===== config.mk =====
export PLATFORM = asap7
export DESIGN_NAME = tlul_dbg_host_mux
export DESIGN_NICKNAME = d
export VERILOG_FILES = /design/src/rtl/tlul_dbg_host_mux.sv
export SDC_FILE = /design/constraint.sdc
export NUM_CORES = 1
export LEC_CHECK = 0
export ABC_CLOCK_PERIOD_IN_PS = 170
export BUFFER_PORTS_ARGS = -buffer_cell BUFx2_ASAP7_75t_R
export CORE_AREA = 1 1 13.4 13.6
export CORNER = BC
export DETAILED_ROUTE_END_ITERATION = 6
export DIE_AREA = 0 0 14.4 14.6
export GPL_ROUTABILITY_DRIVEN = 0
export HOLD_SLACK_MARGIN = 12.0
export PLACE_DENSITY_LB_ADDON = 0.3
export RECOVER_POWER = 100
export SLEW_MARGIN = 20
export SYNTH_ARGS = -nofsm -noshare
export SYNTH_HDL_FRONTEND = slang
export SYNTH_SLANG_ARGS = --single-unit

===== constraint.sdc =====
# times in ps, capacitances in fF
create_clock -name clk_i -period 170 [get_ports clk_i]
set_input_delay 8.5 -clock clk_i [delete_from_list [all_inputs] [get_ports clk_i]]
set_output_delay 8.5 -clock clk_i [all_outputs]
set_load 1 [all_outputs]

===== src/rtl/tlul_dbg_host_mux.sv =====
// Minimal TL-UL types plus a 2:1 host mux merging the core data port (host 0)
// and the debug SBA port (host 1) onto one device port, routing D beats by grant order.
package tlul_pkg;

    typedef struct packed {
        logic        a_valid;
        logic [2:0]  a_opcode;
        logic [2:0]  a_param;
        logic [1:0]  a_size;
        logic [7:0]  a_source;
        logic [31:0] a_address;
        logic [3:0]  a_mask;
        logic [31:0] a_data;
        logic        d_ready;
    } tl_h2d_t;

    typedef struct packed {
        logic        d_valid;
        logic [2:0]  d_opcode;
        logic [2:0]  d_param;
        logic [1:0]  d_size;
        logic [7:0]  d_source;
        logic        d_sink;
        logic [31:0] d_data;
        logic        d_error;
        logic        a_ready;
    } tl_d2h_t;

    localparam logic [2:0] PutFullData   = 3'd0;
    localparam logic [2:0] Get           = 3'd4;
    localparam logic [2:0] AccessAck     = 3'd0;
    localparam logic [2:0] AccessAckData = 3'd1;

endpackage

module tlul_dbg_host_mux #(
    parameter int unsigned MaxOutstanding = 2,
    parameter bit          ArbMode        = 1'b0
) (
    input  logic                                clk_i,
    input  logic                                rst_ni,
    input  tlul_pkg::tl_h2d_t                   tl_core_i,
    output tlul_pkg::tl_d2h_t                   tl_core_o,
    input  tlul_pkg::tl_h2d_t                   tl_dbg_i,
    output tlul_pkg::tl_d2h_t                   tl_dbg_o,
    output tlul_pkg::tl_h2d_t                   tl_h_o,
    input  tlul_pkg::tl_d2h_t                   tl_h_i,
    output logic [$clog2(MaxOutstanding+1)-1:0] outstanding_o,
    output logic                                unexp_rsp_o
);

    localparam int unsigned CntW = $clog2(MaxOutstanding + 1);
    localparam int unsigned PtrW = (MaxOutstanding > 1) ? $clog2(MaxOutstanding) : 1;

    logic [MaxOutstanding-1:0] fifo_q, fifo_d;
    logic [PtrW-1:0]           wptr_q, wptr_d, rptr_q, rptr_d;
    logic [CntW-1:0]           count_q, count_d;
    logic                      last_q, last_d;
    logic                      locked_q, locked_d;
    logic                      lock_host_q, lock_host_d;
    logic                      unexp_q, unexp_d;

    logic full, empty, head, sel, sel_valid;
    logic a_valid_out, a_ready_gnt, a_hs;
    logic d_ready_out, d_hs;

    function automatic logic [PtrW-1:0] ptr_inc(input logic [PtrW-1:0] p);
        if (p == PtrW'(MaxOutstanding - 1)) begin
            return '0;
        end
        return p + PtrW'(1);
    endfunction

    always_comb begin
        full  = (count_q == CntW'(MaxOutstanding));
        empty = (count_q == '0);
        head  = fifo_q[rptr_q];

        // A stalled beat keeps its grant so the presented request stays stable.
        if (locked_q) begin
            sel = lock_host_q;
        end else if (tl_core_i.a_valid && tl_dbg_i.a_valid) begin
            sel = ArbMode ? 1'b1 : ~last_q;
        end else if (tl_dbg_i.a_valid) begin
            sel = 1'b1;
        end else if (tl_core_i.a_valid) begin
            sel = 1'b0;
        end else begin
            sel = last_q;
        end

        sel_valid   = sel ? tl_dbg_i.a_valid : tl_core_i.a_valid;
        a_valid_out = sel_valid & ~full & rst_ni;
        a_ready_gnt = tl_h_i.a_ready & ~full & rst_ni;
        a_hs        = a_valid_out & tl_h_i.a_ready;

        if (empty) begin
            d_ready_out = 1'b1;
        end else begin
            d_ready_out = head ? tl_dbg_i.d_ready : tl_core_i.d_ready;
        end
        d_hs = ~empty & tl_h_i.d_valid & d_ready_out;
    end

    always_comb begin
        tl_h_o         = sel ? tl_dbg_i : tl_core_i;
        tl_h_o.a_valid = a_valid_out;
        tl_h_o.d_ready = d_ready_out;

        tl_core_o         = tl_h_i;
        tl_core_o.d_valid = tl_h_i.d_valid & ~empty & ~head;
        tl_core_o.a_ready = a_ready_gnt & ~sel;

        tl_dbg_o          = tl_h_i;
        tl_dbg_o.d_valid  = tl_h_i.d_valid & ~empty & head;
        tl_dbg_o.a_ready  = a_ready_gnt & sel;
    end

    always_comb begin
        fifo_d      = fifo_q;
        wptr_d      = wptr_q;
        rptr_d      = rptr_q;
        count_d     = count_q;
        last_d      = last_q;
        lock_host_d = lock_host_q;
        locked_d    = a_valid_out & ~tl_h_i.a_ready;
        unexp_d     = empty & tl_h_i.d_valid;

        if (locked_d) begin
            lock_host_d = sel;
        end
        if (a_hs) begin
            fifo_d[wptr_q] = sel;
            wptr_d         = ptr_inc(wptr_q);
            last_d         = sel;
        end
        if (d_hs) begin
            rptr_d = ptr_inc(rptr_q);
        end
        case ({a_hs, d_hs})
            2'b10:   count_d = count_q + CntW'(1);
            2'b01:   count_d = count_q - CntW'(1);
            default: count_d = count_q;
        endcase
    end

    always_ff @(posedge clk_i or negedge rst_ni) begin
        if (!rst_ni) begin
            fifo_q      <= '0;
            wptr_q      <= '0;
            rptr_q      <= '0;
            count_q     <= '0;
            last_q      <= 1'b1;
            locked_q    <= 1'b0;
            lock_host_q <= 1'b0;
            unexp_q     <= 1'b0;
        end else begin
            fifo_q      <= fifo_d;
            wptr_q      <= wptr_d;
            rptr_q      <= rptr_d;
            count_q     <= count_d;
            last_q      <= last_d;
            locked_q    <= locked_d;
            lock_host_q <= lock_host_d;
            unexp_q     <= unexp_d;
        end
    end

    assign outstanding_o = count_q;
    assign unexp_rsp_o   = unexp_q;

endmodule


[Word level (Yosys, flattened, before mapping)]
Cells that the tools add are included.
Storage, ports and cells
  register bits after elaboration: 10
  output and inout port bits: 193
Operators by class
  bitwise operators: 19
  equal/unequal tests: 3
  reductions and logical operators: 4
  mux-type cells: 22
  order comparisons: 3
  add/subtract/negate cells: 4
Operators by type and width (number)
  $mux 85: 1
  $mux 1: 18
  $and 1x1->1: 13
  $not 1->1: 6
  $eq 2x2->1 const B: 2
  $lt 1x2->1 const B: 2
  $pmux 2 s2: 1
  $add 1x1->1 const B: 2
  $add 2x1->2 const B: 1
  $bwmux 2: 1
  $eq 2x1->1 const B: 1
  $logic_and 1x1->1: 2
  $logic_not 2->1: 1
  $reduce_bool 2->1: 1
  $sub 2x1->2 const B: 1
  $demux 1 s1: 1
  $ge 1x1->1 const B: 1

[Logic depth before layout (Yosys ltp)]
Gate-level depths: netlist of run 1.
  depth after elaboration: 10
  depth in mapped cells: 7
  gate-level depth less buffers: 5

[Worst setup path before layout of run 1]
Ideal clock, no wire load.
  kind: reg-to-reg
  start point: register count_q[0], in the netlist outstanding_o[0]
  end point: register count_q[0], in the netlist outstanding_o[0]
  clock period less this slack: 186.1 ps
  data required time: 154.8 ps
  path slack: -16.1 ps
  stages on the path, launching flop included: 7
  arrival time: 170.9 ps
  path through: DFFASRHQNx1 -> INVx6 -> OA211x2 -> OA211x2 -> BUFx6f -> XNOR2x1 -> XNOR2x1
Between the ends
  longest elaborated chain between the ends: 7
  elaborated cells between the ends (all ways): 16
  classes of those cells: 2 x add/sub; 3 x eq/ne; 2 x mux; 7 x bitwise; 2 x reduce/logical
Ends and longest elaborated chain
  from (decl): line 57  | logic [CntW-1:0] count_q, count_d;
  from (signal assigned): line 161  | count_q <= count_d;
  $eq 2x2->1: line 75  | full = (count_q == CntW'(MaxOutstanding));
  $not 1->1: line 93  | a_valid_out = sel_valid & ~full & rst_ni;
  $and 1x1->1 (2 in a row): line 93
  $and 1x1->1: line 95  | a_hs = a_valid_out & tl_h_i.a_ready;
  $eq 2x1->1 / $eq 2x2->1 (equally long branches): line 140  | case ({a_hs, d_hs})
  $pmux 2 s2 / $reduce_bool 2->1 (equally long branches)
Parallel ways exist; a longest one is shown, timed or not.
A chain may end at the register's enable or synchronous reset.

==> reports/metrics.yaml, run 1 <==
critical_path:
  critPathCaptureType: "output port"
  critPathKind: "reg2out"
  path_buf_inv: 2
  crit_path_max_fanout: 32
  crit-reg2reg-launch: "last_q"
  critPathSlowestCell: "DFFASRHQNx1"
  cp_top_family: "compound AO/OA/AOI/OAI gates"
  worstPathRequired_ps: 162
  startpoint: "last_q"
  cp-start-kind: "register"
  cp.arrival_ps: 215
  cp_cell_sequence: "NAND2x1 > OA211x2 > AO21x2 > BUFx10 > AO21x1 > BUFx2"
  cpPeakStageDelay_ps: 46
placed_design:
  dp_hpwl_um: 1180
  place_inst: 622
  pre_cts_slack_ps: -20.8
  portBuffers: 268
die:
  ios: 419
  die_h_um: 14.6
  die_area_sq_um: 210
  chipWidth_um: 14.4
  coreArea_sq_um: 154
  start_util_pct: 21.5
  placementRows: 46
timing:
  hold_slack_ps: 15.6
  fin_ws_ps: -53.5
  setup_viol: 97
  max_slew_margin_pct: 87.0
  timing.fmax_mhz: 4470
  rsz0062_at_grt: "true"
  finalHoldViolCount: 0
  tightest_slew_ps: 41.7
  slew_viol_final: 0
  finalCriticalPeriod_ps: 224
  fin_worst_skew_ps: 0.938
  period_share_pct: 131
synth:
  synth_ff_type: "DFFASRHQNx1"
  synthTopCellsByCount: "113 x BUFx2, 88 x AO21x1, 87 x AND2x2"
  yosys.cell_count.top_type: "BUFx2"
  yosys.area.top_type_share_pct: 25.0
  synth-seq-cells: 10
  synth-xor-area-share_pct: 2.04
  avgSynthCellArea_sq_um: 0.0931
  seq_area_frac_synth_pct: 11.5
  yosysTopAreaCell: "BUFx2"
  synth-simple-area-share_pct: 26.8
  ys_warn_count: 1
  synth.cell_area_sq_um: 33.0
  syn_inst: 354
  synth_compound_area_share_pct: 29.8
  synthAdderAreaFrac_pct: 0
  synth.area.top_cells: "BUFx2 25%, AO21x1 23%, AND2x2 23%, DFFASRHQNx1 12%, OA211x2 2.5%"
  ys_async_sr_fraction_pct: 100
  synth_comb_area_leader: "compound AO/OA/AOI/OAI gates"
  ys_types: 24
layout:
  antenna_cells: 0
  fin_util_pct: 35.5
  layout.cells.non_filler: 652
  synthToLayoutAreaGrowth_pct: 65.4
  fin_nets: 788
  fillers: 783
  drive_gt1_share_pct: 76.1
cts:
  clk_pin_slew_worst_paths_ps: 11
  cts_buffers: 3
  clock-sinks: 10
  cts_buffer_depth: 2
  cts_tree: "built"
  worstSkewPairLatency_ps: 35
  ctsHtreeMaxLevel: 1
  cts_root_buffer: "BUFx4"
pwr:
  swShare_pct: 37.1
  p_switching_mw: 0.661
  p_clk_share_pct: 4.0
  p_seq_share_pct: 9.7
  internal_power_mw: 1.12
  vdd_drop_max_mv: 5.79
  comb_power_share_pct: 86.2
  p_leak_nw: 36.2
  pwr_density_cell_mw_per_mm2: 32700
status:
  outcome: "complete, but fails checks"
  violations: "setup timing"
detailed_routing:
  drc: 0
  first_iter_violations: 101
  wl_per_cell_um: 2.15
  via_per_inst: 5.94
  vias: 3876
  drt_wl_total_um: 1410
  first_pass_iters: 4
  ant_nets: 0
global_route:
  grt_overflow: 0
  grt_pass1_wl_um: 2010
  grt_max_degree: 33
  grt_pass1_vias: 3857
  grtUsageTotal_pct: 7.47
worst_hold_path:
  worstHoldPathType: "in2reg"
  worst_hold_startpoint: "tl_dbg_i[85]"
job:
  cap_viol_max_count: 0
==> cells by family after synthesis <==
kind of cell | count (synthesis)
AOI/OAI and AO/OA | 106
DFF | 10
buffers and inverters | 132
xor gates and xnor gates | 4
and+or+nand+nor | 101
other | 1
==> power by group through the flow <==
stage	logic, mW	clock network [mW]	registers, mW
2_1_floorplan	0.901	0	0.184
3_3_place_gp	1.30	0	0.179
3_5_place_dp	1.31	0	0.179
4_1_cts	1.50	0.0716	0.174
5_1_grt	1.60	0.0743	0.175
6_report	1.53	0.0716	0.173
==> sequential cells by signal, summed over array words and instances (netlist names) <==
signal	cells
outstanding_o	2
last_q	1
lock_host_q	1
unexp_rsp_o	1
rptr_q	1
locked_q	1
wptr_q	1
fifo_q	2
==> per-stage QoR <==
stage	TNS, ps	cell area (sq um)	total power [mW]
floorplan	-114	34.8	1.08
global placement	-1308	49.6	1.48
detailed placement	-1314	49.6	1.49
CTS	-4125	53.6	1.74
global route	-4930	54.5	1.85
finish	-4322	54.5	1.78
==> final timing paths <==
path / to / slack, ps / depth (start not counted)
max: tl_h_o[16] / -54 / 6
min: last_q / 16 / 5
max reg2reg: fifo_q[0] / -11 / 7
min reg2reg: fifo_q[1] / 54 / 2
max in group asynchronous: last_q / 124 / 5
min in group asynchronous: outstanding_o[1] / 22 / 5
==> cell type report <==
type / count / area [sq um] / area share [%]
multi-input cells: 211 / 21.0 / 38.6
inverters: 9 / 0.481 / 0.883
flip-flops and latches: 10 / 3.79 / 6.96
clock buffers: 3 / 0.306 / 0.562
well taps: 92 / 2.68 / 4.92
repair buffers: 317 / 25.7 / 47.3
tie cells: 10 / 0.437 / 0.803
==> tightest hold or removal path, delay by kind of cell <==
| kind | cells | cell delay [ps] |
|---|---|---|
| buffers and inverters | 3 | 37 |
| and+or+nand+nor | 1 | 9 |
| AOI/OAI and AO/OA | 1 | 7 |
==> per-layer routing <==
| layer | track usage (%) | routed length, um | share of wire, % | up-vias |
|---|---|---|---|---|
| M2 | 15.1 | 472 | 34 | 1779 |
| M7 | 0 | 0 | 0 | - |
| M5 | 4.92 | 182 | 13 | 77 |
| M3 | 12.1 | 514 | 37 | 345 |
| M4 | 3.94 | 202 | 14 | 225 |
| M6 | 1.94 | 34 | 2.4 | 0 |
| M1 | - | - | - | 1450 |
==> placed cells by master, fill, tap and decap left out, types with 2 or more instances in the layout <==
cell,n
AND2x2,61
AND2x4,26
AND3x1,5
AO21x1,87
AO21x2,3
AOI21x1,4
BUFx12f,5
BUFx2,252
BUFx3,47
BUFx4,3
BUFx6f,12
DFFASRHQNx1,10
INVx1,7
NAND2x1,4
OA211x2,7
OA21x2,2
TIEHIx1,10
XNOR2x1,2
XNOR2x2,2
==> timing repair <==
action                                 CTS  global route
hold buffers                            10             0
setup buffers                           10             2
resized for setup                       49            19
gates cloned                             4             1
endpoints found under the hold margin   15             0
setup endpoints to repair               92            97
pin swaps                                9             5
No activity file was read; power rests on OpenSTA's default activity.
==> run 2: changes to the inputs <==
- REMOVE_ABC_BUFFERS: default -> 1
==> run 2 against run 1 <==
Compared with the run above: the flow still finishes with violations (setup timing); global-route usage increased by 5.4 points; via count increased by 7.0%; maximum frequency decreased by 2.7%; sequential share of layout area increased by 0.29 points; core utilization decreased by 1.4 points; clock skew about the same; first-iteration DRC count decreased by 30%; sequential cell count unchanged; non-clock buffer count decreased by 7; critical path type unchanged; largest cell class unchanged.
==> reports/metrics.yaml, run 2 (synthesis results as in run 1) <==
worst_hold_path:
  whs_path_depth: 0  # was 5
  worstHoldPathType: "in2out"  # was in2reg
pwr:
  pwr_density_cell_mw_per_mm2: 32700  # about the same
  vdd_drop_max_mv: 5.44  # was 5.79 mV
  power_mw: 1.71  # was 1.78 mW
  p_leak_nw: 33.4  # was 36.2 nW
detailed_routing:
  wl_per_cell_um: 3.66  # was 2.15 um
  drc: 0  # unchanged
  wl_m3_um: 534  # was 514 um
  via_per_inst: 6.43  # was 5.94
  first_pass_iters: 5  # was 4
  ant_nets: 0  # unchanged
  first_iter_violations: 71  # was 101
  vias: 4147  # was 3876
  routed-wl-m4_um: 639  # was 202 um
  wl_m2_um: 594  # was 472 um
  drt_wl_total_um: 2360  # was 1410 um
placed_design:
  portBuffers: 268  # unchanged
  dp_hpwl_um: 2060  # was 1180 um
  pre_cts_slack_ps: -19.4  # was -20.8 ps
cts:
  worstSkewPairLatency_ps: 35  # about the same
  cts_root_buffer: "BUFx4"  # unchanged
  cts_buffers: 3  # unchanged
  ctsHtreeMaxLevel: 1  # unchanged
  cts_tree: "built"  # unchanged
  clk_pin_slew_worst_paths_ps: 10  # was 11 ps
  cts_buffer_depth: 2  # unchanged
  clock-sinks: 10  # unchanged
critical_path:
  cp_cell_sequence: "NAND2x1 > OA211x2 > AO21x2 > BUFx10 > AO21x2 > BUFx2"  # was NAND2x1 > OA211x2 > AO21x2 > BUFx10 > AO21x1 > BUFx2
  worstRegToRegCells: 7  # unchanged
  cp_top_family: "compound AO/OA/AOI/OAI gates"  # unchanged
  worstPathRequired_ps: 162  # about the same
  cp.arrival_ps: 221  # was 215 ps
  path_buf_inv: 2  # unchanged
  critPathKind: "reg2out"  # unchanged
  cpPeakStageDelay_ps: 47  # was 46 ps
  critPathCaptureType: "output port"  # unchanged
  crit_path_max_fanout: 39  # was 32
  cp.depth: 6  # unchanged
  crit_top_cell: "AO21x2"
  cp-start-kind: "register"  # unchanged
  critPathSlowestCell: "DFFASRHQNx1"  # unchanged
timing:
  tightest_slew_ps: 54.3  # was 41.7 ps
  finalCriticalPeriod_ps: 230  # was 224 ps
  setup_viol: 94  # was 97
  rsz0062_at_grt: "true"  # unchanged
  timing.fmax_mhz: 4350  # was 4470 MHz
  max_slew_margin_pct: 83.0  # was 87.0%
  fin_ws_ps: -59.8  # was -53.5 ps
  fin_worst_skew_ps: 0.918  # was 0.938 ps
  hold_slack_ps: 17.1  # was 15.6 ps
  finalHoldViolCount: 0  # unchanged
  setup_tns_ps: -4668  # was -4322 ps
  slew_viol_final: 0  # unchanged
  period_share_pct: 135  # was 131%
layout:
  fin_nets: 781  # was 788
  drive_gt1_share_pct: 75.9  # was 76.1%
  antenna_cells: 0  # unchanged
  fillers: 813  # was 783
  layout_commonest_cell: "BUFx2"  # unchanged
  fin_util_pct: 34.0  # was 35.5%
  synthToLayoutAreaGrowth_pct: 58.6  # was 65.4%
  layout_common_cells: "248 x BUFx2, 86 x AO21x1, 84 x AND2x2"  # was 252 x BUFx2, 87 x AO21x1, 61 x AND2x2
global_route:
  grt_pass1_wl_um: 3070  # was 2010 um
  grtUsageTotal_pct: 12.9  # was 7.47%
  grt_max_degree: 40  # was 33
  grt_pass1_vias: 3938  # was 3857
  grt_overflow: 0  # unchanged
die:
  start_util_pct: 21.5  # unchanged
  coreArea_sq_um: 154  # unchanged
  die_area_sq_um: 210  # unchanged
  placementRows: 46  # unchanged
  chipWidth_um: 14.4  # unchanged
  ios: 419  # unchanged
  die_h_um: 14.6  # unchanged
job:
  cap_viol_max_count: 0  # unchanged
status:
  outcome: "complete, but fails checks"  # unchanged
  violations: "setup timing"  # unchanged
## run 2: area by class of cell
type,instances,area (sq um),share of cell area (%)
Multi-Input combinational cell,211,19.6,37.5
Timing Repair Buffer,310,25.0,47.8
Inverter,9,0.481,0.921
Clock buffer,3,0.306,0.586
Sequential cell,10,3.79,7.25
Tie cell,10,0.437,0.837
Tap cell,92,2.68,5.13
## run 2: worst register-to-register path, stage delays in order (launching register included)
cell	delay [ps]
DFFASRHQNx1	47
NAND2x1	8
OA211x2	30
AOI21x1	12
BUFx6f	20
BUFx4f	24
AND3x1	20
OR2x2	14
## run 2: repair_timing
| item | in CTS | in global routing |
|---|---|---|
| gates resized for setup | 51 | 12 |
| hold buffers | 10 | 0 |
| gates cloned | 5 | 1 |
| endpoints found under the hold margin | 16 | 0 |
| setup endpoints to repair | 92 | 98 |
| setup buffers | 8 | 1 |
| pin swaps | 7 | 5 |
## run 2: power by group
part	internal (mW)	switching (mW)	total, mW
sequential	0.139	0.0346	0.173
combinational	0.867	0.599	1.47
clock	0.0421	0.0282	0.0703
## run 2: final timing paths
path	from	endpoint	slack, ps
worst min register to register	fifo_q[1]	fifo_q[1]	54
worst max-delay path	last_q	tl_h_o[34]	-60
worst min-delay path	tl_h_i[10]	tl_dbg_o[10]	17
min in group asynchronous	rst_ni	rptr_q	23
max in group asynchronous	rst_ni	last_q	123
worst max register to register	last_q	fifo_q[0]	-16
## run 2: metal layers
layer  global-route usage, %  up-vias  part of all wire, %
M2                      19.8     1833                   25
M5                      13.9       63                   20
M4                      16.8      319                   27
M6                      6.09        4                  4.8
M3                      13.2      493                   23
M7                         0        -                    0
M1                         -     1435                    -
## run 2: metrics by stage
stage | instance area, sq um | instances
6_report | 52.3 | 645
5_1_grt | 52.3 | 645
4_1_cts | 51.8 | 643
3_5_place_dp | 48.1 | 618
3_3_place_gp | 48.1 | 618
2_1_floorplan | 24.0 | 240
==> run 3: changes to the inputs <==
- BUFFER_PORTS_ARGS: -buffer_cell BUFx2_ASAP7_75t_R -> default
- CORE_AREA: 1 1 13.4 13.6 -> 1 1 13.6 13.8
- DIE_AREA: 0 0 14.4 14.6 -> 0 0 14.6 14.8
- DONT_BUFFER_PORTS: default -> 1
==> run 3 against run 2 <==
Compared with the run above: the run still ends with setup timing unresolved; combinational power is 18% lower; final cell count decreased by 40%; total power fell by 15%; routed wire length down 7.3%; critical endpoint is now tl_h_o[38]; largest power group unchanged.
==> reports/metrics.yaml, run 3 (synthesis results as in run 1) <==
critical_path:
  cpPeakStageDelay_ps: 47  # about the same
  cp_top_family: "compound AO/OA/AOI/OAI gates"  # unchanged
  rrSetupSlack_ps: -27  # was -16 ps
  critPathKind: "reg2out"  # unchanged
  cp_cell_sequence: "NAND2x1 > OA211x2 > AOI21x1 > BUFx6f > BUFx12f > BUFx12f > AND2x4 > AO21x1"  # was NAND2x1 > OA211x2 > AO21x2 > BUFx10 > AO21x2 > BUFx2
  critPathCaptureType: "output port"  # unchanged
  path_buf_inv: 3  # was 2
  cp.arrival_ps: 209  # was 221 ps
  crit_top_cell: "BUFx12f"  # was AO21x2
  cp-start-kind: "register"  # unchanged
  crit_path_max_fanout: 6  # was 39
  crit-reg2reg-launch: "last_q"  # unchanged
  worstRegToRegCells: 8  # was 7
  worstPathRequired_ps: 162  # about the same
  r2r_end: "fifo_q[0]"  # unchanged
  critPathSlowestCell: "DFFASRHQNx1"  # unchanged
die:
  die_h_um: 14.8  # was 14.6 um
  ios: 419  # unchanged
  coreArea_sq_um: 159  # was 154 sq um
  start_util_pct: 20.7  # was 21.5%
  die_area_sq_um: 216  # was 210 sq um
  chipWidth_um: 14.6  # was 14.4 um
  placementRows: 47  # was 46
pwr:
  p_leak_nw: 24.9  # was 33.4 nW
  comb_power_share_pct: 83.0  # was 85.8%
  vdd_drop_max_mv: 7.70  # was 5.44 mV
  internal_power_mw: 0.858  # was 1.05 mW
  p_seq_share_pct: 12.1  # was 10.1%
  pwr_density_cell_mw_per_mm2: 41000  # was 32700 mW/mm^2
  p_switching_mw: 0.598  # was 0.662 mW
  p_clk_share_pct: 4.9  # was 4.1%
  power_mw: 1.46  # was 1.71 mW
  swShare_pct: 41.1  # was 38.7%
layout:
  fin_util_pct: 22.3  # was 34.0%
  drive_gt1_share_pct: 59.0  # was 75.9%
  fillers: 671  # was 813
  layout_commonest_cell: "AO21x1"  # was BUFx2
  synthToLayoutAreaGrowth_pct: 7.79  # was 58.6%
  antenna_cells: 0  # unchanged
  layout_common_cells: "71 x AO21x1, 58 x AND2x2, 29 x AND2x4"  # was 248 x BUFx2, 86 x AO21x1, 84 x AND2x2
  fin_nets: 523  # was 781
detailed_routing:
  wl_per_cell_um: 5.62  # was 3.66 um
  vias: 3028  # was 4147
  first_iter_violations: 48  # was 71
  drc: 0  # unchanged
  drt_wl_total_um: 2190  # was 2360 um
  ant_nets: 0  # unchanged
  first_pass_iters: 3  # was 5
  via_per_inst: 7.78  # was 6.43
timing:
  fin_worst_skew_ps: 1.10  # was 0.918 ps
  timing.fmax_mhz: 4600  # was 4350 MHz
  finalHoldViolCount: 0  # unchanged
  period_share_pct: 128  # was 135%
  fin_ws_ps: -47.4  # was -59.8 ps
  setup_viol: 89  # was 94
  finalCriticalPeriod_ps: 217  # was 230 ps
  hold_slack_ps: 12.9  # was 17.1 ps
  tightest_slew_ps: 39.2  # was 54.3 ps
  max_slew_margin_pct: 87.8  # was 83.0%
  slew_viol_final: 0  # unchanged
  rsz0062_at_grt: "true"  # unchanged
  setup_tns_ps: -3624  # was -4668 ps
global_route:
  grt_pass1_wl_um: 2640  # was 3070 um
  grtUsageTotal_pct: 11.4  # was 12.9%
  grt_pass1_vias: 2941  # was 3938
  grt_max_degree: 25  # was 40
  grt_overflow: 0  # unchanged
cts:
  cts_buffer_depth: 2  # unchanged
  ctsHtreeMaxLevel: 1  # unchanged
  clk_pin_slew_worst_paths_ps: 11  # was 10 ps
  cts_root_buffer: "BUFx4"  # unchanged
  worstSkewPairLatency_ps: 35  # about the same
  clock-sinks: 10  # unchanged
  cts_buffers: 3  # unchanged
  cts_tree: "built"  # unchanged
worst_hold_path:
  worst_hold_startpoint: "tl_core_i[0]"  # was tl_h_i[10]
  holdPathEnd: "outstanding_o[1]"  # was tl_dbg_o[10]
  worstHoldPathType: "in2reg"  # was in2out
  whs_path_depth: 4  # was 0
placed_design:
  portBuffers: 0  # was 268
  dp_hpwl_um: 1880  # was 2060 um
job:
  cap_viol_max_count: 0  # unchanged
status:
  violations: "setup timing"  # unchanged
  outcome: "complete, but fails checks"  # unchanged
[run 3: per-stage QoR]
stage / cells / instance area, sq um / setup slack, ps
4_1_cts: 387 / 34.8 / -44.8
6_report: 389 / 35.5 / -47.4
5_1_grt: 389 / 35.5 / -52.0
3_5_place_dp: 349 / 28.6 / -16.6
3_3_place_gp: 349 / 28.6 / -15.1
2_1_floorplan: 240 / 24.0 / -118
[run 3: final cells by class]
class                           count  area (sq um)  area share [%]
Clock buffer                        3         0.306           0.862
Inverter                            9         0.467            1.31
Multi-Input combinational cell    211          21.3            59.9
Sequential cell                    10          3.79            10.7
Tap cell                           94          2.74            7.72
Tie cell                           10         0.437            1.23
Timing Repair Buffer               52          6.50            18.3
[run 3: worst max-delay path by stage]
| stage | from | end | cells past startpoint |
|---|---|---|---|
| 6_report | last_q | tl_h_o[38] | 8 |
| 5_1_grt | last_q | tl_h_o[82] | 7 |
| 4_1_cts | last_q | tl_h_o[82] | 7 |
| 3_5_place_dp | last_q | tl_h_o[15] | 7 |
| 3_3_place_gp | last_q | tl_h_o[25] | 7 |
| 2_1_floorplan | last_q | tl_core_o[0] | 4 |
[run 3: power by group through the flow]
stage | sequential, mW | combinational (mW) | clock, mW
global placement | 0.180 | 0.921 | 0
floorplan | 0.192 | 0.749 | 0
finish | 0.177 | 1.21 | 0.0714
global route | 0.179 | 1.26 | 0.0752
detailed placement | 0.180 | 0.930 | 0
CTS | 0.177 | 1.19 | 0.0720
[run 3: tightest hold or removal path, cell delays in order]
cell and delay [ps]:
BUFx2 10, AO21x2 17, OA211x2 18, AOI211x1 7
[run 3: what timing repair did]
action                                  in CTS  in global routing
gates cloned                                 9                  0
hold endpoints to repair                    19                  0
pin swaps                                   22                 10
setup buffers                                8                  2
hold buffers                                19                  0
resized for setup                           62                  9
endpoints found under the setup margin      92                 92
[run 3: per-layer routing]
layer / part of all wire [%] / routed length, um / track usage [%]
M4: 32 / 703 / 18.1
M3: 20 / 445 / 10.4
M2: 23 / 513 / 16.3
M5: 19 / 416 / 11.8
M7: 0 / 0 / 0
M6: 4.8 / 104 / 5.50
